**config.mk**
```make
export PLATFORM = ihp-sg13g2
export DESIGN_NAME = stopwatch
export DESIGN_NICKNAME = d
export VERILOG_FILES = /design/src/rtl/stopwatch_pkg.sv /design/src/rtl/sw_edge_det.sv /design/src/rtl/stopwatch.sv
export SDC_FILE = /design/constraint.sdc
export NUM_CORES = 1
export LEC_CHECK = 0
export ABC_AREA = 1
export BUFFER_PORTS_ARGS = -buffer_cell sg13g2_buf_4
export CAP_MARGIN = 30
export CORE_UTILIZATION = 54
export CTS_CLUSTER_DIAMETER = 40
export DETAILED_ROUTE_END_ITERATION = 8
export GPL_TIMING_DRIVEN = 0
export HOLD_SLACK_MARGIN = 0.08
export PLACE_DENSITY = 0.87
export SLEW_MARGIN = 40
export SYNTH_ARGS = -nofsm -noshare
export SYNTH_HDL_FRONTEND = slang
export SYNTH_SLANG_ARGS = --single-unit
```
**constraint.sdc**
```tcl
create_clock -name clock -period 2.4 [get_ports clock]
set_clock_uncertainty 0.2 [all_clocks]
set_input_delay 0.12 -clock clock [delete_from_list [all_inputs] [get_ports clock]]
set_output_delay 0.12 -clock clock [all_outputs]
set_load 0.005 [all_outputs]
```
**src/rtl/stopwatch_pkg.sv**
```systemverilog
// Shared types and constants for the mm:ss count-up stopwatch.
package stopwatch_pkg;

  typedef enum logic [1:0] {
    IDLE   = 2'd0,
    RUN    = 2'd1,
    PAUSED = 2'd2,
    FULL   = 2'd3
  } state_t;

  localparam logic [3:0] DIG_MAX_U = 4'd9;
  localparam logic [3:0] DIG_MAX_T = 4'd5;
  localparam logic [6:0] MAX_MIN   = 7'd99;
  localparam logic [6:0] MAX_SEC   = 7'd59;

  typedef struct packed {
    logic [3:0] mt;
    logic [3:0] mu;
    logic [3:0] st;
    logic [3:0] su;
  } bcd_t;

  function automatic logic [6:0] sat7(input logic [6:0] v, input logic [6:0] max);
    return (v > max) ? max : v;
  endfunction

  // Two BCD digits to binary as t*8 + t*2 + u, so limits never need a divider.
  function automatic logic [6:0] bcd2bin(input logic [3:0] t, input logic [3:0] u);
    return (7'(t) << 3) + (7'(t) << 1) + 7'(u);
  endfunction

endpackage

```
**src/rtl/sw_edge_det.sv**
```systemverilog
// Registered rising-edge pulse generator for one raw button level.
module sw_edge_det (
  input  logic clock,
  input  logic reset,
  input  logic btn,
  output logic pulse
);

  logic prev;

  always_ff @(posedge clock) begin
    if (!reset) begin
      prev  <= 1'b0;
      pulse <= 1'b0;
    end else begin
      prev  <= btn;
      pulse <= btn & ~prev;
    end
  end

endmodule

```
**src/rtl/stopwatch.sv**
```systemverilog
// Count-up mm:ss stopwatch with start/pause/stop/lap and a programmable limit.
// Defining STOPWATCH_LAP_EN builds the lap capture register and display mux.
module stopwatch
  import stopwatch_pkg::*;
#(
  parameter int TICK_CONT = 100000000
) (
  input  logic       clock,
  input  logic       reset,
  input  logic       start,
  input  logic       pause,
  input  logic       stop,
  input  logic       lap,
  input  logic [6:0] lim_min,
  input  logic [6:0] lim_sec,
  output logic [5:0] d1,
  output logic [5:0] d2,
  output logic [5:0] d3,
  output logic [5:0] d4,
  output logic       running,
  output logic       done,
  output logic       tick
);

  localparam int            PW         = $clog2(TICK_CONT);
  localparam logic [PW-1:0] PRESC_LAST = PW'(TICK_CONT - 1);

  state_t        state, state_nxt;
  logic [PW-1:0] presc;
  bcd_t          cnt, cnt_inc, cnt_d, view, disp;
  logic [6:0]    lim_min_s, lim_sec_s, lim_min_q, lim_sec_q;
  logic          start_p, pause_p, stop_p, lap_p;
  logic          wrap, adv, inc, hit, fresh;

  sw_edge_det u_start (.clock(clock), .reset(reset), .btn(start), .pulse(start_p));
  sw_edge_det u_pause (.clock(clock), .reset(reset), .btn(pause), .pulse(pause_p));
  sw_edge_det u_stop  (.clock(clock), .reset(reset), .btn(stop),  .pulse(stop_p));
  sw_edge_det u_lap   (.clock(clock), .reset(reset), .btn(lap),   .pulse(lap_p));

  assign wrap  = (presc == PRESC_LAST);
  assign adv   = (state == RUN) && !stop_p && !pause_p;
  assign inc   = adv && wrap;
  assign fresh = ((state == IDLE) || (state == FULL)) && (state_nxt == RUN);

  // A zero limit means the full 99:59 range.
  always_comb begin
    lim_min_s = sat7(lim_min, MAX_MIN);
    lim_sec_s = sat7(lim_sec, MAX_SEC);
    if ((lim_min_s == 7'd0) && (lim_sec_s == 7'd0)) begin
      lim_min_s = MAX_MIN;
      lim_sec_s = MAX_SEC;
    end
  end

  always_ff @(posedge clock) begin
    if (fresh) begin
      lim_min_q <= lim_min_s;
      lim_sec_q <= lim_sec_s;
    end
  end

  always_comb begin
    cnt_inc = cnt;
    if (cnt.su != DIG_MAX_U) begin
      cnt_inc.su = cnt.su + 4'd1;
    end else begin
      cnt_inc.su = 4'd0;
      if (cnt.st != DIG_MAX_T) begin
        cnt_inc.st = cnt.st + 4'd1;
      end else begin
        cnt_inc.st = 4'd0;
        if (cnt.mu != DIG_MAX_U) begin
          cnt_inc.mu = cnt.mu + 4'd1;
        end else begin
          cnt_inc.mu = 4'd0;
          cnt_inc.mt = cnt.mt + 4'd1;
        end
      end
    end
  end

  assign hit = (bcd2bin(cnt_inc.mt, cnt_inc.mu) == lim_min_q) &&
               (bcd2bin(cnt_inc.st, cnt_inc.su) == lim_sec_q);

  always_ff @(posedge clock) begin
    if (!reset) state <= IDLE;
    else        state <= state_nxt;
  end

  always_comb begin
    state_nxt = state;
    unique case (state)
      IDLE:   if (!stop_p && start_p) state_nxt = RUN;
      RUN:    if (stop_p)                  state_nxt = IDLE;
              else if (pause_p)            state_nxt = PAUSED;
              else if (inc && hit)         state_nxt = FULL;
      PAUSED: if (stop_p)                  state_nxt = IDLE;
              else if (pause_p || start_p) state_nxt = RUN;
      FULL:   if (stop_p)                  state_nxt = IDLE;
              else if (start_p)            state_nxt = RUN;
    endcase
  end

  always_comb begin
    running = (state == RUN);
    done    = (state == FULL);
    tick    = inc;
  end

  always_ff @(posedge clock) begin
    if (!reset)                   presc <= '0;
    else if (fresh)               presc <= '0;
    else if (state_nxt == IDLE)   presc <= '0;
    else if (adv)                 presc <= wrap ? '0 : presc + PW'(1);
  end

  always_comb begin
    cnt_d = cnt;
    if (fresh)    cnt_d = '0;
    else if (inc) cnt_d = cnt_inc;
  end

`ifdef STOPWATCH_LAP_EN
  bcd_t lap_q, lap_d;
  logic hold, hold_d, lap_take;

  assign lap_take = lap_p && !stop_p && !pause_p && !start_p;

  always_comb begin
    hold_d = hold;
    lap_d  = lap_q;
    if ((state_nxt == IDLE) || fresh) begin
      hold_d = 1'b0;
    end else if (lap_take) begin
      if (hold) begin
        hold_d = 1'b0;
      end else if (state == RUN) begin
        hold_d = 1'b1;
        lap_d  = cnt;
      end
    end
  end

  always_ff @(posedge clock) begin
    if (!reset) hold <= 1'b0;
    else        hold <= hold_d;
    lap_q <= lap_d;
  end

  assign view = hold_d ? lap_d : cnt_d;
`else
  logic unused_lap_p;
  assign unused_lap_p = lap_p;
  assign view = cnt_d;
`endif

  always_ff @(posedge clock) begin
    if (!reset) begin
      cnt  <= '0;
      disp <= '0;
    end else begin
      cnt  <= cnt_d;
      disp <= view;
    end
  end

  assign d1 = {1'b1, disp.su, 1'b0};
  assign d2 = {1'b1, disp.st, 1'b0};
  assign d3 = {1'b1, disp.mu, 1'b0};
  assign d4 = {1'b1, disp.mt, 1'b0};

endmodule
```
**ihp-sg13g2_excerpts/config.mk**
```make
# Some lines of ihp-sg13g2/config.mk
# The design's config.mk overrides what is set with ?=.
export DONT_USE_CELLS += \
sg13g2_lgcp_1 \
sg13g2_sighold \
sg13g2_slgcp_1 \
sg13g2_dfrbp_2
export IO_PLACER_V ?= Metal2
export IO_PLACER_H ?= Metal3
export CORE_MARGIN ?= 17.5
export PLACE_DENSITY ?= 0.65
export MIN_ROUTING_LAYER    ?= Metal2
export MAX_ROUTING_LAYER    ?= Metal5
```
**ihp-sg13g2_excerpts/tech.lef**
```lef
# Some lines of ihp-sg13g2/lef/sg13g2_tech.lef
LAYER Metal1
  TYPE ROUTING ;
  DIRECTION HORIZONTAL ;
  PITCH 0.42 ;
  WIDTH 0.16 ;
END Metal1
LAYER Metal2
  TYPE ROUTING ;
  DIRECTION VERTICAL ;
  PITCH 0.48 ;
  WIDTH 0.20 ;
END Metal2
LAYER Metal3
  TYPE ROUTING ;
  DIRECTION HORIZONTAL ;
  PITCH 0.42 ;
  WIDTH 0.20 ;
END Metal3
LAYER Metal4
  TYPE ROUTING ;
  DIRECTION VERTICAL ;
  PITCH 0.48 ;
  WIDTH 0.20 ;
END Metal4
LAYER Metal5
  TYPE ROUTING ;
  DIRECTION HORIZONTAL ;
  PITCH 0.42 ;
  WIDTH 0.20 ;
END Metal5
# Some lines of ihp-sg13g2/lef/sg13g2_stdcell.lef
SITE CoreSite
  CLASS CORE ;
  SIZE 0.48 BY 3.78 ;
END CoreSite
```
**ihp-sg13g2_excerpts/setRC.tcl**
```tcl
# Some lines of ihp-sg13g2/setRC.tcl
# Resistance in kohm and capacitance in pF, per um of wire. Final timing uses extracted values instead.
set_layer_rc -layer Metal2 -resistance 2.53519E-03 -capacitance 1.69121E-04
set_layer_rc -layer Metal3 -resistance 1.54329E-03 -capacitance 1.82832E-04
set_layer_rc -layer Metal4 -resistance 6.31424E-04 -capacitance 1.66454E-04
set_layer_rc -layer Metal5 -resistance 6.84051E-04 -capacitance 8.57431E-05
set_wire_rc -signal -resistance 2.07259E-03 -capacitance 1.73072E-04
set_wire_rc -clock -resistance 2.48603E-03 -capacitance 1.44812E-04
```
**ihp-sg13g2_excerpts/cells.lib**
```liberty
/* Parts of the Liberty data used for synthesis and timing (excerpt, values as in the source).
   Cells: for some kinds of gate, the type with the most total area after synthesis (run 1). It also
   covers part of the worst setup path after synthesis (run 1). Some of that path's arcs have their
   delay table, with only the index points near the path's slews and loads. The other tables are
   samples, cut to their first index points. Everything else is left out. */
/* ihp-sg13g2/lib/sg13g2_stdcell_typ_1p20V_25C.lib */
library (sg13g2_stdcell_typ_1p20V_25C) {
  delay_model : table_lookup;
  capacitive_load_unit (1,pf);
  leakage_power_unit : "1pW";
  time_unit : "1ns";
  voltage_unit : "1V";
  input_threshold_pct_fall : 50;
  input_threshold_pct_rise : 50;
  nom_temperature : 25;
  nom_voltage : 1.2;
  output_threshold_pct_fall : 50;
  output_threshold_pct_rise : 50;
  slew_lower_threshold_pct_fall : 20;
  slew_lower_threshold_pct_rise : 20;
  slew_upper_threshold_pct_fall : 80;
  slew_upper_threshold_pct_rise : 80;
  operating_conditions (sg13g2_stdcell_typ_1p20V_25C) {
    process : 1;
    temperature : 25;
    voltage : 1.2;
  }
  power_lut_template (POWER_7x7ds1) {
    variable_1 : input_transition_time;
    variable_2 : total_output_net_capacitance;
  }
  lu_table_template (TIMING_DELAY_7x7ds1) {
    variable_1 : input_net_transition;
    variable_2 : total_output_net_capacitance;
  }
  power_lut_template (passive_POWER_7x1ds1) {
    variable_1 : input_transition_time;
  }
  cell (sg13g2_buf_2) {
    area : 9.072;
    pin (X) {
      direction : "output";
      function : "A";
      timing () {
        related_pin : "A";
        timing_sense : positive_unate;
        timing_type : combinational;
        cell_rise (TIMING_DELAY_7x7ds1) {
          index_1 ("0.0186, 0.0966");
          index_2 ("0.001, 0.0468, 0.078");
          values ( \
            "0.0560683, 0.126202, 0.169967", \
            "0.0935084, 0.164723, 0.20844" \
          );
        }
      }
    }
    pin (A) {
      direction : "input";
      capacitance : 0.00261926;
    }
  }
  cell (sg13g2_dfrbpq_1) {
    area : 48.9888;
    cell_leakage_power : 510.516;
    pin (Q) {
      direction : "output";
      function : "IQ";
      timing () {
        related_pin : "CLK";
        timing_sense : non_unate;
        timing_type : rising_edge;
        cell_rise (TIMING_DELAY_7x7ds1) {
          index_1 ("0.0186, 0.0966");
          index_2 ("0.001, 0.0234, 0.039");
          values ( \
            "0.156312, 0.221556, 0.264872", \
            "0.193883, 0.259702, 0.303134" \
          );
        }
      }
    }
    pin (CLK) {
      direction : "input";
      capacitance : 0.00276968;
      internal_power () {
        rise_power (passive_POWER_7x1ds1) {
          index_1 ("0.0186, 0.0966");
          values ( \
            "0.0110468, 0.0106605" \
          );
        }
      }
    }
    pin (D) {
      direction : "input";
      capacitance : 0.00141962;
    }
    pin (RESET_B) {
      direction : "input";
      capacitance : 0.00508666;
    }
    ff (IQ,IQN) {
      clear : "RESET_B'";
      clocked_on : "CLK";
      next_state : "D";
    }
  }
  cell (sg13g2_inv_1) {
    area : 5.4432;
    cell_leakage_power : 63.0032;
    pin (Y) {
      direction : "output";
      function : "!(A)";
    }
    pin (A) {
      direction : "input";
      capacitance : 0.00286745;
    }
  }
  cell (sg13g2_inv_2) {
    area : 7.2576;
    pin (Y) {
      direction : "output";
      function : "!(A)";
      timing () {
        related_pin : "A";
        timing_sense : negative_unate;
        timing_type : combinational;
        cell_rise (TIMING_DELAY_7x7ds1) {
          index_1 ("0.0186, 0.0966");
          index_2 ("0.001, 0.0468");
          values ( \
            "0.0178818, 0.0843021", \
            "0.0336635, 0.126716" \
          );
        }
      }
    }
    pin (A) {
      direction : "input";
      capacitance : 0.00567488;
    }
  }
  cell (sg13g2_nand2_1) {
    area : 7.2576;
    cell_leakage_power : 81.2456;
    pin (Y) {
      direction : "output";
      function : "!(A*B)";
      internal_power () {
        related_pin : "B";
        rise_power (POWER_7x7ds1) {
          index_1 ("0.0186, 0.0966, 0.174");
          index_2 ("0.001, 0.0234");
          values ( \
            "0.00191815, 0.00206323", \
            "0.00176814, 0.00192937", \
            "0.00188254, 0.00186873" \
          );
        }
      }
    }
    pin (A) {
      direction : "input";
      capacitance : 0.00288593;
    }
    pin (B) {
      direction : "input";
      capacitance : 0.00297812;
    }
  }
  cell (sg13g2_nand2_2) {
    area : 10.8864;
    pin (Y) {
      direction : "output";
      function : "!(A*B)";
      timing () {
        related_pin : "A";
        timing_sense : negative_unate;
        timing_type : combinational;
        cell_rise (TIMING_DELAY_7x7ds1) {
          index_1 ("0.0186, 0.0966");
          index_2 ("0.001, 0.0468, 0.078");
          values ( \
            "0.0204448, 0.0866931, 0.130066", \
            "0.0389719, 0.129352, 0.17423" \
          );
        }
      }
    }
    pin (A) {
      direction : "input";
      capacitance : 0.00559162;
    }
    pin (B) {
      direction : "input";
      capacitance : 0.00571313;
    }
  }
  cell (sg13g2_nand3_1) {
    area : 9.072;
    pin (Y) {
      direction : "output";
      function : "!(A*B*C)";
      timing () {
        related_pin : "A";
        timing_sense : negative_unate;
        timing_type : combinational;
        cell_rise (TIMING_DELAY_7x7ds1) {
          index_1 ("0.0186, 0.0966");
          index_2 ("0.001, 0.0234, 0.039");
          values ( \
            "0.0256186, 0.0893872, 0.132626", \
            "0.0492942, 0.132368, 0.176997" \
          );
        }
      }
    }
    pin (A) {
      direction : "input";
      capacitance : 0.00287977;
    }
    pin (B) {
      direction : "input";
      capacitance : 0.00300949;
    }
    pin (C) {
      direction : "input";
      capacitance : 0.00297917;
    }
  }
  cell (sg13g2_nor2_2) {
    area : 10.8864;
    pin (Y) {
      direction : "output";
      function : "!(A+B)";
      timing () {
        related_pin : "B";
        timing_sense : negative_unate;
        timing_type : combinational;
        cell_rise (TIMING_DELAY_7x7ds1) {
          index_1 ("0.0186, 0.0966");
          index_2 ("0.001, 0.0234");
          values ( \
            "0.0310609, 0.0993172", \
            "0.0515849, 0.133242" \
          );
        }
      }
    }
    pin (A) {
      direction : "input";
      capacitance : 0.00580332;
    }
    pin (B) {
      direction : "input";
      capacitance : 0.00560432;
    }
  }
  cell (sg13g2_xnor2_1) {
    area : 14.5152;
    cell_leakage_power : 194.767;
    pin (Y) {
      direction : "output";
      function : "!(A^B)";
      timing () {
        related_pin : "B";
        timing_sense : non_unate;
        timing_type : combinational;
        cell_rise (TIMING_DELAY_7x7ds1) {
          index_1 ("0.174, 0.3294");
          index_2 ("0.001, 0.0234, 0.039");
          values ( \
            "0.0931871, 0.250497, 0.341779", \
            "0.117208, 0.310498, 0.410206" \
          );
        }
      }
    }
    pin (A) {
      direction : "input";
      capacitance : 0.00562179;
    }
    pin (B) {
      direction : "input";
      capacitance : 0.00508831;
    }
  }
}
```
* Word-level counts from Yosys, hierarchy flattened
Index checks and enable logic that the tools add are counted.
** Storage, ports and cells
- Register bits after elaboration :: 65
- Bits of input ports :: 20
- Output and inout port bits :: 27
- Logic and storage cells :: 78
** Cells by class
- Add/sub/neg operators :: 9
- $lt $le $gt $ge :: 2
- Eq/ne operators :: 10
- Multiplexer cells :: 18
- Bitwise logic cells :: 7
- Reduce and logical (&&, ||, !) cells :: 18
** Operators with widths (count)
- $add 27x1->27 const B :: 1
- $eq 27x27->1 const B :: 1
- $mux 27 :: 1
- $add 4x1->4 const B :: 4
- $mux 2 :: 8
- $mux 4 :: 4
- $add 7x4->7 :: 2
- $add 7x5->7 :: 2
- $eq 7x7->1 :: 2
- $logic_not 7->1 :: 2
- $mux 7 :: 2
- $mux 12 :: 1
- $logic_and 1x1->1 :: 8
- $mux 8 :: 1
- $ne 4x4->1 const B :: 2
- $pmux 2 s4 :: 1
- $gt 7x6->1 const B :: 1
- $gt 7x7->1 const B :: 1
- $eq 2x1->1 const B :: 2
- $eq 2x2->1 const B :: 2
- $logic_not 2->1 :: 2
- $ne 4x3->1 const B :: 1
- $not 1->1 :: 4
- $and 1x1->1 :: 3
- 4 further kinds :: 6

* Depth between registers and ports, before layout
Gate-level depths: netlist (run 1).
- Depth in word-level cells :: 16
- Depth in mapped cells :: 29
- Mapped depth without buffers :: 26

* Hierarchy
A second synthesis (run 1) with hierarchy kept.
** Unflattened totals
- Cell total of the unflattened synthesis :: 612
- Area total of the unflattened synthesis :: 7869.0 sq um
** By module, submodules not included
- stopwatch :: instances 1, cells an instance 591, area an instance 7444.4 sq um, sequential area each 2841.4 sq um
- sw_edge_det :: instances 3, cells an instance 7, area an instance 141.5 sq um, sequential area each 98.0 sq um

* Worst setup path before layout (run 1)
OpenSTA, ideal clock, no wires.
- Path type :: register to register
- From :: reg, netlist name d1[1]
- To :: reg disp (netlist bit d4[1])
- Library setup time :: 118 ps
- Arrival time :: 2228 ps
- Required time :: 2082 ps
- Slack :: -146 ps
- Cell stages (with the launch flop) :: 23
- Buffers on the path :: 3
- Period minus slack after synthesis :: 2546 ps
- Cells stage by stage :: dfrbpq_1 buf_8 nand2_2 inv_2 nand3_1 nor3_2 nand4_1 xnor2_1 nand3_1 nand2_2 xor2_1 nand2_1 nor2_1 nand2_1 nor2_2 nand2_2 nand2_2 nand2_2 nand3_1 buf_2 nand2_2 buf_8 nor2_2
** RTL lines
- to (signal assigned) :: RTL line stopwatch.sv:163 : disp <= view;
- to (decl) :: RTL line stopwatch.sv:30 : bcd_t cnt, cnt_inc, cnt_d, view, disp;

* Cells and area after synthesis (run 1), for the excerpt's cell types
** Cells by type
- dfrbpq_1 :: count 64, total area 3135.3 sq um
- nand2_1 :: count 133, total area 965.3 sq um
- nand3_1 :: count 46, total area 417.3 sq um
- xnor2_1 :: count 28, total area 406.4 sq um
- inv_1 :: count 68, total area 370.1 sq um
- nor2_2 :: count 15, total area 163.3 sq um
- nand2_2 :: count 11, total area 119.8 sq um
- buf_2 :: count 5, total area 45.4 sq um
- inv_2 :: count 5, total area 36.3 sq um
- types not in the excerpt (21) :: count 223, total area 2104.5 sq um
- all cells :: count 598, total area 7763.6 sq um

* Cell delays on the worst setup path before layout (run 1)
OpenSTA, ideal clock, no wires.
** Launch
- Path type :: register to register
- Clock arrival at the launching flip-flop :: 0.0000 ns
** Arc by arc
- dfrbpq_1 :: pins CLK->Q, edge in and out rise->rise, slew at the input 0.0000 ns, load capacitance 0.0137 pF, arc delay 0.1843 ns
- buf_8 :: pins A->X, edge in and out rise->rise, slew at the input 0.0659 ns, load capacitance 0.0286 pF, arc delay 0.0897 ns
- nand2_2 :: pins A->Y, edge in and out rise->fall, slew at the input 0.0298 ns, load capacitance 0.0086 pF, arc delay 0.0480 ns
- inv_2 :: pins A->Y, edge in and out fall->rise, slew at the input 0.0435 ns, load capacitance 0.0089 pF, arc delay 0.0359 ns
- nand3_1 :: pins A->Y, edge in and out rise->fall, slew at the input 0.0301 ns, load capacitance 0.0111 pF, arc delay 0.1099 ns
- nor3_2 :: pins C->Y, edge in and out fall->rise, slew at the input 0.1165 ns, load capacitance 0.0255 pF, arc delay 0.1896 ns
- nand4_1 :: pins A->Y, edge in and out rise->fall, slew at the input 0.2008 ns, load capacitance 0.0134 pF, arc delay 0.2207 ns
- xnor2_1 :: pins B->Y, edge in and out fall->rise, slew at the input 0.2006 ns, load capacitance 0.0216 pF, arc delay 0.2474 ns
- nand3_1 :: pins C->Y, edge in and out rise->fall, slew at the input 0.2235 ns, load capacitance 0.0084 pF, arc delay 0.1591 ns
- nand2_2 :: pins B->Y, edge in and out fall->rise, slew at the input 0.1085 ns, load capacitance 0.0116 pF, arc delay 0.0712 ns
- xor2_1 :: pins A->X, edge in and out rise->rise, slew at the input 0.0530 ns, load capacitance 0.0031 pF, arc delay 0.1006 ns
- nand2_1 :: pins B->Y, edge in and out rise->fall, slew at the input 0.0562 ns, load capacitance 0.0031 pF, arc delay 0.0561 ns
- nor2_1 :: pins A->Y, edge in and out fall->rise, slew at the input 0.0389 ns, load capacitance 0.0029 pF, arc delay 0.0596 ns
- nand2_1 :: pins A->Y, edge in and out rise->fall, slew at the input 0.0460 ns, load capacitance 0.0058 pF, arc delay 0.0599 ns
- nor2_2 :: pins A->Y, edge in and out fall->rise, slew at the input 0.0499 ns, load capacitance 0.0057 pF, arc delay 0.0634 ns
- nand2_2 :: pins A->Y, edge in and out rise->fall, slew at the input 0.0508 ns, load capacitance 0.0055 pF, arc delay 0.0471 ns
- nand2_2 :: pins A->Y, edge in and out fall->rise, slew at the input 0.0360 ns, load capacitance 0.0057 pF, arc delay 0.0319 ns
- nand2_2 :: pins A->Y, edge in and out rise->fall, slew at the input 0.0296 ns, load capacitance 0.0164 pF, arc delay 0.0656 ns
- nand3_1 :: pins A->Y, edge in and out fall->rise, slew at the input 0.0665 ns, load capacitance 0.0027 pF, arc delay 0.0458 ns
- buf_2 :: pins A->X, edge in and out rise->rise, slew at the input 0.0474 ns, load capacitance 0.0171 pF, arc delay 0.0948 ns
- nand2_2 :: pins A->Y, edge in and out rise->fall, slew at the input 0.0472 ns, load capacitance 0.0255 pF, arc delay 0.0934 ns
- buf_8 :: pins A->X, edge in and out fall->fall, slew at the input 0.0909 ns, load capacitance 0.0546 pF, arc delay 0.1166 ns
- nor2_2 :: pins B->Y, edge in and out fall->rise, slew at the input 0.0378 ns, load capacitance 0.0014 pF, arc delay 0.0374 ns
** At the end point
- Arrival time :: 2.2280 ns
- Required time :: 2.0815 ns
- Slack :: -0.1464 ns

==> flow_summary.toml, run 1 <==
[detailed_routing]
dr_wl_metal3_mm = 8.92
wirelength_mm = 25.5
firstDrtPassIters = 4
wl_per_cell_um = 28.6
antenna_left = 0
wl_metal4_mm = 4.91
wl_metal2_mm = 11.6
drtIter0Drc = 655
viasPerCell = 6.43
vias = 5722
drc = 0

[cells_and_area]
post-route-util_pct = 82.5
layout_commonest_cell = "buf_1"
diodes = 0
final_cell_mix = "129 x buf_1, 102 x nand2_1, 68 x tiehi, 65 x inv_1, 58 x dfrbpq_1"
multi_input_area_mm2 = 0.00425
final_nets = 897
final_cells = 890
drive_above_1_share_pct = 24.0
n_fill_cell = 439
ff_latch_area_mm2 = 0.00315
syn2layout_area_growth_pct = 48.8
final_area_mm2 = 0.0116

[yosys]
syn-instance-count = 598
synth_seq_cells = 64
yosysSeqAreaShare_pct = 40.4
netlist_area_mm2 = 0.00776
synth_cell_types = 30
avgSynthCellArea_um2 = 13.0
yosysWarningCount = 1

[cts]
cts.sinks = 64
clk_path_buf_depth = 2
cts.clk_slew.worst_paths_ns = 0.04
clk_latency_ns = 0.35
cts_tree = "done"
numCtsBuffers = 17
ctsRootBufferMaster = "buf_4"
cts_max_level = 4

[critical_path]
startpoint_type = "flop"
cp-end-kind = "flop"
required_ns = 2.42
path_max_fanout = 4
crit_slowest_cell = "dfrbpq_2"
crit_type = "flop to flop"
arrival_ns = 3.05
ff2ff_setup_slack_ns = -0.64
r2r.worst_path.cells = 25
slowest_delay_ns = 0.20

[timing]
post-route-period-util_pct = 126
hold_viol_final = 0
worstMarginPinSlew_ns = 0.339
rsz0062_at_grt = "yes"
finalMaxSlewViolations = 0
slew_headroom_pct = 86.5
fin_ws_ns = -0.635
drv_fanout = 1
setup_viol = 57
layout_min_cycle_time_ns = 3.04
max_freq_ghz = 0.329

[placement]
place_area_mm2 = 0.00893
gp_congestion = 0.474
dp_hpwl_mm = 10.9
dp_cells = 720
port_buffers = 36

[min_path]
hold_depth = 2
hold_path_class = "flop to flop"

[grt]
grt_pass1_wl_mm = 33.4
overflow = 0
grt_max_degree = 17
grt_pass1_vias = 4971
grt_usage_pct = 12.3
antenna_found_initial = 0

[floorplanning]
chipWidth_um = 155
core.rowCount = 31
start_util_pct = 55.4
core_mm2 = 0.0140
fp.dieArea_mm2 = 0.0240
tapCellCount = 0
io_pins = 47
die_h_um = 155

[power]
irDropWorstVdd_mv = 5.54
leakage_nw = 268
cellPowerDensity_mw_per_mm2 = 245

[run_status]
failed_checks = "max-fanout violations, negative setup slack"
status = "finished with violations"

[job]
cap_violations = 0
synth_stat cells, drive strengths merged:
master / number / area [um^2]
a21oi: 42 / 397
a22oi: 5 / 54.2
and2: 1 / 9.07
buf: 32 / 303
dfrbpq: 64 / 3140
inv: 73 / 406
nand2: 144 / 1090
nand2b: 9 / 81.6
nand3: 46 / 417
nand3b: 3 / 38.1
nand4: 26 / 283
nor2: 64 / 519
nor2b: 10 / 94.3
nor3: 13 / 132
nor4: 4 / 43.5
o21ai: 22 / 200
or3: 1 / 12.7
tiehi: 1 / 7.26
tielo: 1 / 7.26
xnor2: 28 / 406
xor2: 9 / 131
cells by family (layout without fill, tap and decap cells):
kind of cell | count (synthesis) | count (layout) | share of synthesized area, %
other | 2 | 72 | 0.187
XOR/XNOR | 37 | 37 | 6.92
AO/OA/AOI/OAI | 69 | 69 | 8.39
AND/OR/NAND/NOR | 321 | 321 | 35.0
flip-flops | 64 | 64 | 40.4
buffers and inverters | 105 | 327 | 9.14
cell type report:
type | instances | share of cell area, %
repair buffers | 195 | 20.8
tie cells | 72 | 4.52
plain buffers | 27 | 2.69
multi-input cells | 427 | 36.7
clock buffers | 32 | 4.33
flip-flops and latches | 64 | 27.2
inverters | 73 | 3.72
worst paths after layout:
check	startpoint	to
worst min register to register	lim_min_q[6]$_SDFFCE_PP1P_	lim_min_q[6]$_SDFFCE_PP1P_
worst max-delay path	d1[1]$_SDFFE_PP0P_	lim_min_q[1]$_SDFFCE_PP1P_
worst min-delay path	lim_min_q[6]$_SDFFCE_PP1P_	lim_min_q[6]$_SDFFCE_PP1P_
worst max register to register	d1[1]$_SDFFE_PP0P_	lim_min_q[1]$_SDFFCE_PP1P_
sequential cells by signal, indices dropped and copies added (netlist names):
| register | cells |
|---|---|
| d2 | 4 |
| u_stop.pulse | 1 |
| u_pause.prev | 1 |
| lim_min_q | 7 |
| state | 2 |
| d4 | 4 |
| lim_sec_q | 6 |
| u_start.prev | 1 |
| d3 | 4 |
| d1 | 4 |
| u_start.pulse | 1 |
| u_stop.prev | 1 |
| u_pause.pulse | 1 |
| presc | 27 |
metrics by stage:
stage	total power [W]	TNS (ns)	hold WS [ns]	worst slack (ns)
2_1_floorplan	0.00170	-4.07	0.0150	-0.126
3_3_place_gp	0.00174	-23.71	0.0247	-0.538
3_5_place_dp	0.00176	-37.41	0.0308	-0.829
4_1_cts	0.00273	-8.76	0.0991	-0.198
5_1_grt	0.00290	-43.25	0.134	-0.872
6_report	0.00283	-30.86	0.118	-0.635
worst max-delay path, delay by kind of cell (launching register included):
kind | cells | cell delay (ns)
xor+xnor | 1 | 0.13
buf+inv | 8 | 0.87
flops | 1 | 0.20
simple gates | 16 | 1.50
layer usage:
metal | share of wire (%) | track usage, %
Metal4 | 19 | 2.34
Metal3 | 35 | 15.4
Metal5 | 0.25 | 0
Metal2 | 45 | 33.8
timing repair:
| item | 4_1_cts | 5_1_grt |
|---|---|---|
| gates cloned | 0 | 0 |
| pin swaps | 32 | 25 |
| setup buffers | 98 | 27 |
| resized for setup | 99 | 51 |
| setup endpoints to repair | 58 | 58 |
| hold endpoints to repair | 50 | 0 |
| hold buffers | 33 | 0 |
where the power goes:
part,internal (W),switching (W)
combinational,0.000147,0.000163
sequential,0.00153,0.0000458
clock,0.000573,0.000365
total,0.00225,0.000574
No activity file was read; power rests on OpenSTA's default activity.
==> run 2, diff against run 1 <==
--- a/config.mk
+++ b/config.mk
@@ -17,4 +17,5 @@
 export SLEW_MARGIN = 40
 export SYNTH_ARGS = -nofsm -noshare
 export SYNTH_HDL_FRONTEND = slang
+export SYNTH_HIERARCHICAL = 1
 export SYNTH_SLANG_ARGS = --single-unit
==> run 2 against run 1 <==
The flow still finishes with violations (max-fanout violations, negative setup slack). Hold slack got worse by 0.0088 ns. Final area grew 0.38%. Combinational power hardly changed. Global-route usage decreased by 1.2 points. Register-to-register slack worse by 0.15 ns. Fmax fell by 4.6%. Sequential power barely moved. Flip-flop and latch count is the same. Critical path type unchanged.
==> flow_summary.toml, run 2 <==
[floorplanning]
io_pins = 47
chipWidth_um = 156
core_mm2 = 0.0141
tapCellCount = 0
core.rowCount = 31
start_util_pct = 56.0
die_h_um = 156
fp.dieArea_mm2 = 0.0242

[timing]
rsz0062_at_grt = "yes"
finalMaxSlewViolations = 0
drv_fanout = 1
setup_viol = 57
post-route-period-util_pct = 133
max_freq_ghz = 0.314
hold-worst-slack_ns = 0.109
layout_min_cycle_time_ns = 3.18
slew_headroom_pct = 87.4
worstMarginPinSlew_ns = 0.315
fin_ws_ns = -0.781
hold_viol_final = 0
tns_ns = -40.39

[cells_and_area]
largest_reg_flops = 27
reg_top3 = "presc (27), lim_min_q (7), lim_sec_q (6)"
diodes = 0
layout_commonest_cell = "buf_1"
drive_above_1_share_pct = 26.8
syn2layout_area_growth_pct = 47.4
top_register = "presc"
final_cells = 903
final_nets = 910
final_cell_mix = "136 x buf_1, 108 x nand2_1, 68 x tiehi, 66 x nand2_2, 64 x inv_1"

[detailed_routing]
viasPerCell = 6.21
drtIter0Drc = 672
firstDrtPassIters = 5
drc = 0
wirelength_mm = 23.9
vias = 5604
antenna_left = 0
wl_per_cell_um = 26.5

[grt]
grt_usage_pct = 11.0
grt_max_degree = 17
overflow = 0
grt_pass1_vias = 4749
antenna_found_initial = 0
grt_pass1_wl_mm = 30.6

[critical_path]
path_max_fanout = 8
required_ns = 2.42
arrival_ns = 3.20
r2r.worst_path.cells = 29
crit_slowest_cell = "dfrbpq_2"
crit_type = "flop to flop"
rr_startpoint = "d1[1]$_SDFFE_PP0P_"
ff2ff_setup_slack_ns = -0.78
slowest_delay_ns = 0.19
timing.rr.end = "d1[4]$_SDFFE_PP0P_"
cp-end-kind = "flop"
startpoint_type = "flop"

[power]
p_total_w = 0.00281
irDropWorstVdd_mv = 3.77
leakage_nw = 273
cellPowerDensity_mw_per_mm2 = 242

[yosys]
avgSynthCellArea_um2 = 12.9
yosysWarningCount = 6
yosysSeqAreaShare_pct = 39.8
netlist_area_mm2 = 0.00787
synth_common_cells = "153 x nand2_1, 69 x inv_1, 64 x dfrbpq_1"
synth_seq_cells = 64
synthTopCellsByArea = "dfrbpq_1 40%, nand2_1 14%, nand3_1 6.2%"
synth-main-ff-cell = "dfrbpq_1"
yosys.area.top_type_share_pct = 39.8
synth_most_common_cell = "nand2_1"
yosys.area.top_type = "dfrbpq_1"
syn-instance-count = 612
synth_cell_types = 32

[cts]
numCtsBuffers = 17
cts_tree = "done"
cts.sinks = 64
ctsRootBufferMaster = "buf_4"
clk_path_buf_depth = 2
cts_max_level = 4
cts.clk_slew.worst_paths_ns = 0.04
clk_latency_ns = 0.34

[placement]
dpl_worst_slack_ns = -0.821
port_buffers = 37
gp_congestion = 0.511
dp_hpwl_mm = 11.4
dp_cells = 732

[min_path]
worstHoldStart = "u_pause/prev$_SDFF_PN0_"
hold_path_class = "flop to flop"
hold_depth = 2
whs_endpoint = "u_pause/pulse$_SDFF_PN0_"

[job]
cap_violations = 0

[run_status]
status = "finished with violations"
failed_checks = "max-fanout violations, negative setup slack"
## run 2: cell type report
| type | count | area, um^2 |
|---|---|---|
| Buffer | 27 | 337 |
| Clock buffer | 32 | 501 |
| Fill cell | 441 | 2460 |
| Inverter | 78 | 464 |
| Multi-Input combinational cell | 437 | 4340 |
| Sequential cell | 64 | 3150 |
| Tie cell | 72 | 523 |
| Timing Repair Buffer | 193 | 2290 |
## run 2: worst max path at each step
stage	from	end	slack, ns	cells past startpoint
CTS	d1[4]$_SDFFE_PP0P_	presc[10]$_SDFFE_PP0P_	-0.32	26
global route	d1[4]$_SDFFE_PP0P_	d4[2]$_SDFFE_PP0P_	-0.92	29
detailed placement	state[1]$_SDFF_PN0_	presc[10]$_SDFFE_PP0P_	-0.82	28
global placement	state[1]$_SDFF_PN0_	d4[4]$_SDFFE_PP0P_	-0.38	25
finish	d1[1]$_SDFFE_PP0P_	d1[4]$_SDFFE_PP0P_	-0.78	29
floorplan	d1[1]$_SDFFE_PP0P_	d2[4]$_SDFFE_PP0P_	-0.02	28
## run 2: worst max-delay path, delay by kind of cell, from the launching register on
| family | cells | cell delay, ns |
|---|---|---|
| flip-flops | 1 | 0.19 |
| AO/OA/AOI/OAI | 1 | 0.16 |
| buffers and inverters | 8 | 0.69 |
| AND/OR/NAND/NOR | 20 | 1.82 |
## run 2: routing by layer
metal | track usage (%) | up-vias | part of all wire, % | wire length [um]
Metal5 | 0 | - | 0.075 | 18
Metal3 | 14.6 | 543 | 36 | 8530
Metal1 | - | 2492 | - | -
Metal4 | 1.60 | 6 | 16 | 3810
Metal2 | 30.0 | 2563 | 48 | 11600
## run 2: cell families (layout without fill, tap and decap cells)
logic type             after synthesis  in the layout  share of synthesized area, %
AND/OR/NAND/NOR                    354            354                          38.9
buffers and inverters              106            330                          9.15
flip-flops                          64             64                          39.8
AO/OA/AOI/OAI                       57             57                          6.80
XOR/XNOR                            26             26                          4.80
other                                5             72                         0.461
## run 2: metrics by stage
stage                     util, %  cell area, um^2
final                        82.5            11600
after detailed placement     64.2             9030
after CTS                    77.0            10800
after global placement       63.4             8910
after floorplan                 -             8370
after global routing         82.5            11600
## run 2: what timing repair did
action | CTS | global route
setup buffers | 83 | 39
gates cloned | 0 | 0
hold buffers | 28 | 0
pin swaps | 27 | 27
hold endpoints to repair | 48 | 0
setup endpoints to repair | 58 | 58
gates resized for setup | 50 | 91
## run 2: report_power, final
part | total (W) | internal (W) | switching [W]
registers | 0.00157 | 0.00153 | 0.0000453
logic | 0.000307 | 0.000152 | 0.000155
clock network | 0.000926 | 0.000573 | 0.000354
==> run 3, diff against run 2 <==
--- a/config.mk
+++ b/config.mk
@@ -7,8 +7,9 @@
 export LEC_CHECK = 0
 export ABC_AREA = 1
 export BUFFER_PORTS_ARGS = -buffer_cell sg13g2_buf_4
-export CAP_MARGIN = 30
+export CAP_MARGIN = 10
 export CORE_UTILIZATION = 54
+export CTS_BUF_LIST = sg13g2_buf_16
 export CTS_CLUSTER_DIAMETER = 40
 export DETAILED_ROUTE_END_ITERATION = 8
 export GPL_TIMING_DRIVEN = 0
==> run 3 against run 2 <==
The run still ends with max-fanout violations, negative setup slack unresolved. Worst setup slack better by 0.14 ns. Final cell count down 6.0%. Global-route usage down 0.41 points. Clock power up 60%. Wire length down 7.0%. Non-clock buffer count down 54. Clock-buffer cell count down 15. Flip-flop and latch count unchanged. First-iteration DRC count down 22%.
==> flow_summary.toml, run 3 (same netlist as run 2, synthesis figures left out) <==
[run_status]
status = "finished with violations"
failed_checks = "max-fanout violations, negative setup slack"

[grt]
busiest_layer = "Metal2"
grt_pass1_wl_mm = 29.5
grtUsagemetal4_pct = 1.15
use_metal2_pct = 28.6
globalRoutemetal3Util_pct = 14.6
overflow = 0
antenna_found_initial = 0
grt_max_degree = 17
grt_pass1_vias = 4588
grt_usage_pct = 10.6

[cells_and_area]
final_cell_mix = "116 x nand2_1, 81 x inv_1, 70 x buf_1, 68 x tiehi, 59 x dfrbpq_1"
final_area_mm2 = 0.0116
reg_top3 = "presc (27), lim_min_q (7), lim_sec_q (6)"
top_register = "presc"
diodes = 0
n_fill_cell = 433
final_nets = 856
syn2layout_area_growth_pct = 46.8
largest_reg_flops = 27
layout_commonest_cell = "nand2_1"
drive_above_1_share_pct = 27.0

[timing]
hold_viol_final = 0
finalMaxSlewViolations = 0
rsz0062_at_grt = "yes"
max_freq_ghz = 0.328
layout_min_cycle_time_ns = 3.04
fin_ws_ns = -0.645
worstMarginPinSlew_ns = 0.306
slew_headroom_pct = 87.8
post-route-period-util_pct = 127
setup_viol = 57
drv_fanout = 1

[placement]
dp_hpwl_mm = 11.4
port_buffers = 37
place_area_mm2 = 0.00903
gp_congestion = 0.511

[cts]
clk_latency_ns = 0.22
cts_max_level = 4
cts_tree = "done"
numCtsBuffers = 17
clk_path_buf_depth = 2
cts.clk_slew.worst_paths_ns = 0.03
ctsRootBufferMaster = "buf_16"
cts.sinks = 64

[critical_path]
path_max_fanout = 8
startpoint_type = "flop"
required_ns = 2.29
crit_type = "flop to flop"
arrival_ns = 2.94
cp-end-kind = "flop"

[detailed_routing]
antenna_left = 0
viasPerCell = 6.21
wirelength_mm = 22.3
vias = 5272
drtIter0Drc = 523
wl_per_cell_um = 26.2
firstDrtPassIters = 5
drc = 0

[power]
leakage_nw = 282
seqPwrFrac_pct = 47.2
power_frac_comb_pct = 8.5
p_int_w = 0.00271
cellPowerDensity_mw_per_mm2 = 289
switching_power_w = 0.000622
p_clk_share_pct = 44.3
p_total_w = 0.00333
irDropWorstVdd_mv = 4.00
swShare_pct = 18.7

[floorplanning]
core_mm2 = 0.0141
io_pins = 47
tapCellCount = 0
fp.dieArea_mm2 = 0.0242
die_h_um = 156
chipWidth_um = 156
start_util_pct = 56.0
core.rowCount = 31

[job]
cap_violations = 0

[min_path]
hold_path_class = "flop to flop"
[run 3: cell types whose count changed in the layout (fill, tap and decap cells not counted), moves of 2 or more]
cell and delta:
dlygate4sd3_1 -2, inv_1 +17, buf_1 -66, nand2_2 -8, buf_16 +18, buf_2 -4, nand2_1 +8, buf_8 -16
inv_4 -2
[run 3: final cells by class]
class                      count  area (um^2)  share of cell area [%]
clock inverter                15         81.6                   0.707
timing repair buffer         139         1920                    16.6
tie                           72          523                    4.52
sequential                    64         3140                    27.2
multi-input combinational    437         4310                    37.3
inverter                      78          464                    4.02
buffer                        27          337                    2.92
clock buffer                  17          771                    6.68
[run 3: path summary, 6_finish.rpt]
kind,from,endpoint,slack [ns],cells past startpoint
worst max-delay path,d1[2]$_SDFFE_PP0P_,d4[4]$_SDFFE_PP0P_,-0.64,25
worst min-delay path,u_stop/prev$_SDFF_PN0_,u_stop/pulse$_SDFF_PN0_,0.11,2
worst max register to register,d1[2]$_SDFFE_PP0P_,d4[4]$_SDFFE_PP0P_,-0.64,25
worst min register to register,u_stop/prev$_SDFF_PN0_,u_stop/pulse$_SDFF_PN0_,0.11,2
[run 3: power by group through the flow]
stage	clock (W)	sequential (W)	combinational [W]
global route	0.00154	0.00158	0.000305
global placement	0	0.00157	0.000164
CTS	0.00146	0.00156	0.000228
detailed placement	0	0.00157	0.000178
finish	0.00148	0.00157	0.000285
floorplan	0	0.00156	0.000129
[run 3: through the flow]
stage	cells	hold WS [ns]	setup WS, ns	util (%)	TNS, ns
floorplan	679	0.00401	-0.0236	-	-0.235
global placement	716	0.0776	-0.385	63.4	-15.68
detailed placement	732	0.0787	-0.821	64.2	-37.12
CTS	830	0.0826	-0.250	78.2	-12.11
global route	849	0.113	-0.830	82.2	-43.29
finish	849	0.106	-0.645	82.2	-33.22
[run 3: layer usage]
metal	wire length (um)	share of wire, %
Metal3	8080	36
Metal5	99	0.44
Metal2	10900	49
Metal4	3170	14
[run 3: critical path, cell delays in order, from the launching register on]
cell,delay [ns]
dfrbpq_2,0.20
nor2_2,0.08
buf_1,0.09
nand4_1,0.17
nand2b_1,0.11
nand3_1,0.21
nand2_1,0.09
nand2_1,0.12
nor2_2,0.11
nand3_1,0.16
nand3_1,0.09
nand2_1,0.07
nor2_1,0.06
nand2_1,0.09
nor2b_1,0.09
nand3_1,0.11
nor2_2,0.09
nand2_2,0.09
nand2_2,0.05
nand2_2,0.09
nand3_1,0.10
buf_4,0.14
nand2_2,0.08
buf_8,0.10
buf_16,0.08
nor2_2,0.05
[run 3: timing repair]
item / in CTS / in global routing
setup buffers: 41 / 19
gates resized for setup: 64 / 65
hold buffers: 26 / 0
endpoints found under the hold margin: 35 / 0
setup endpoints to repair: 58 / 58
pin swaps: 34 / 15
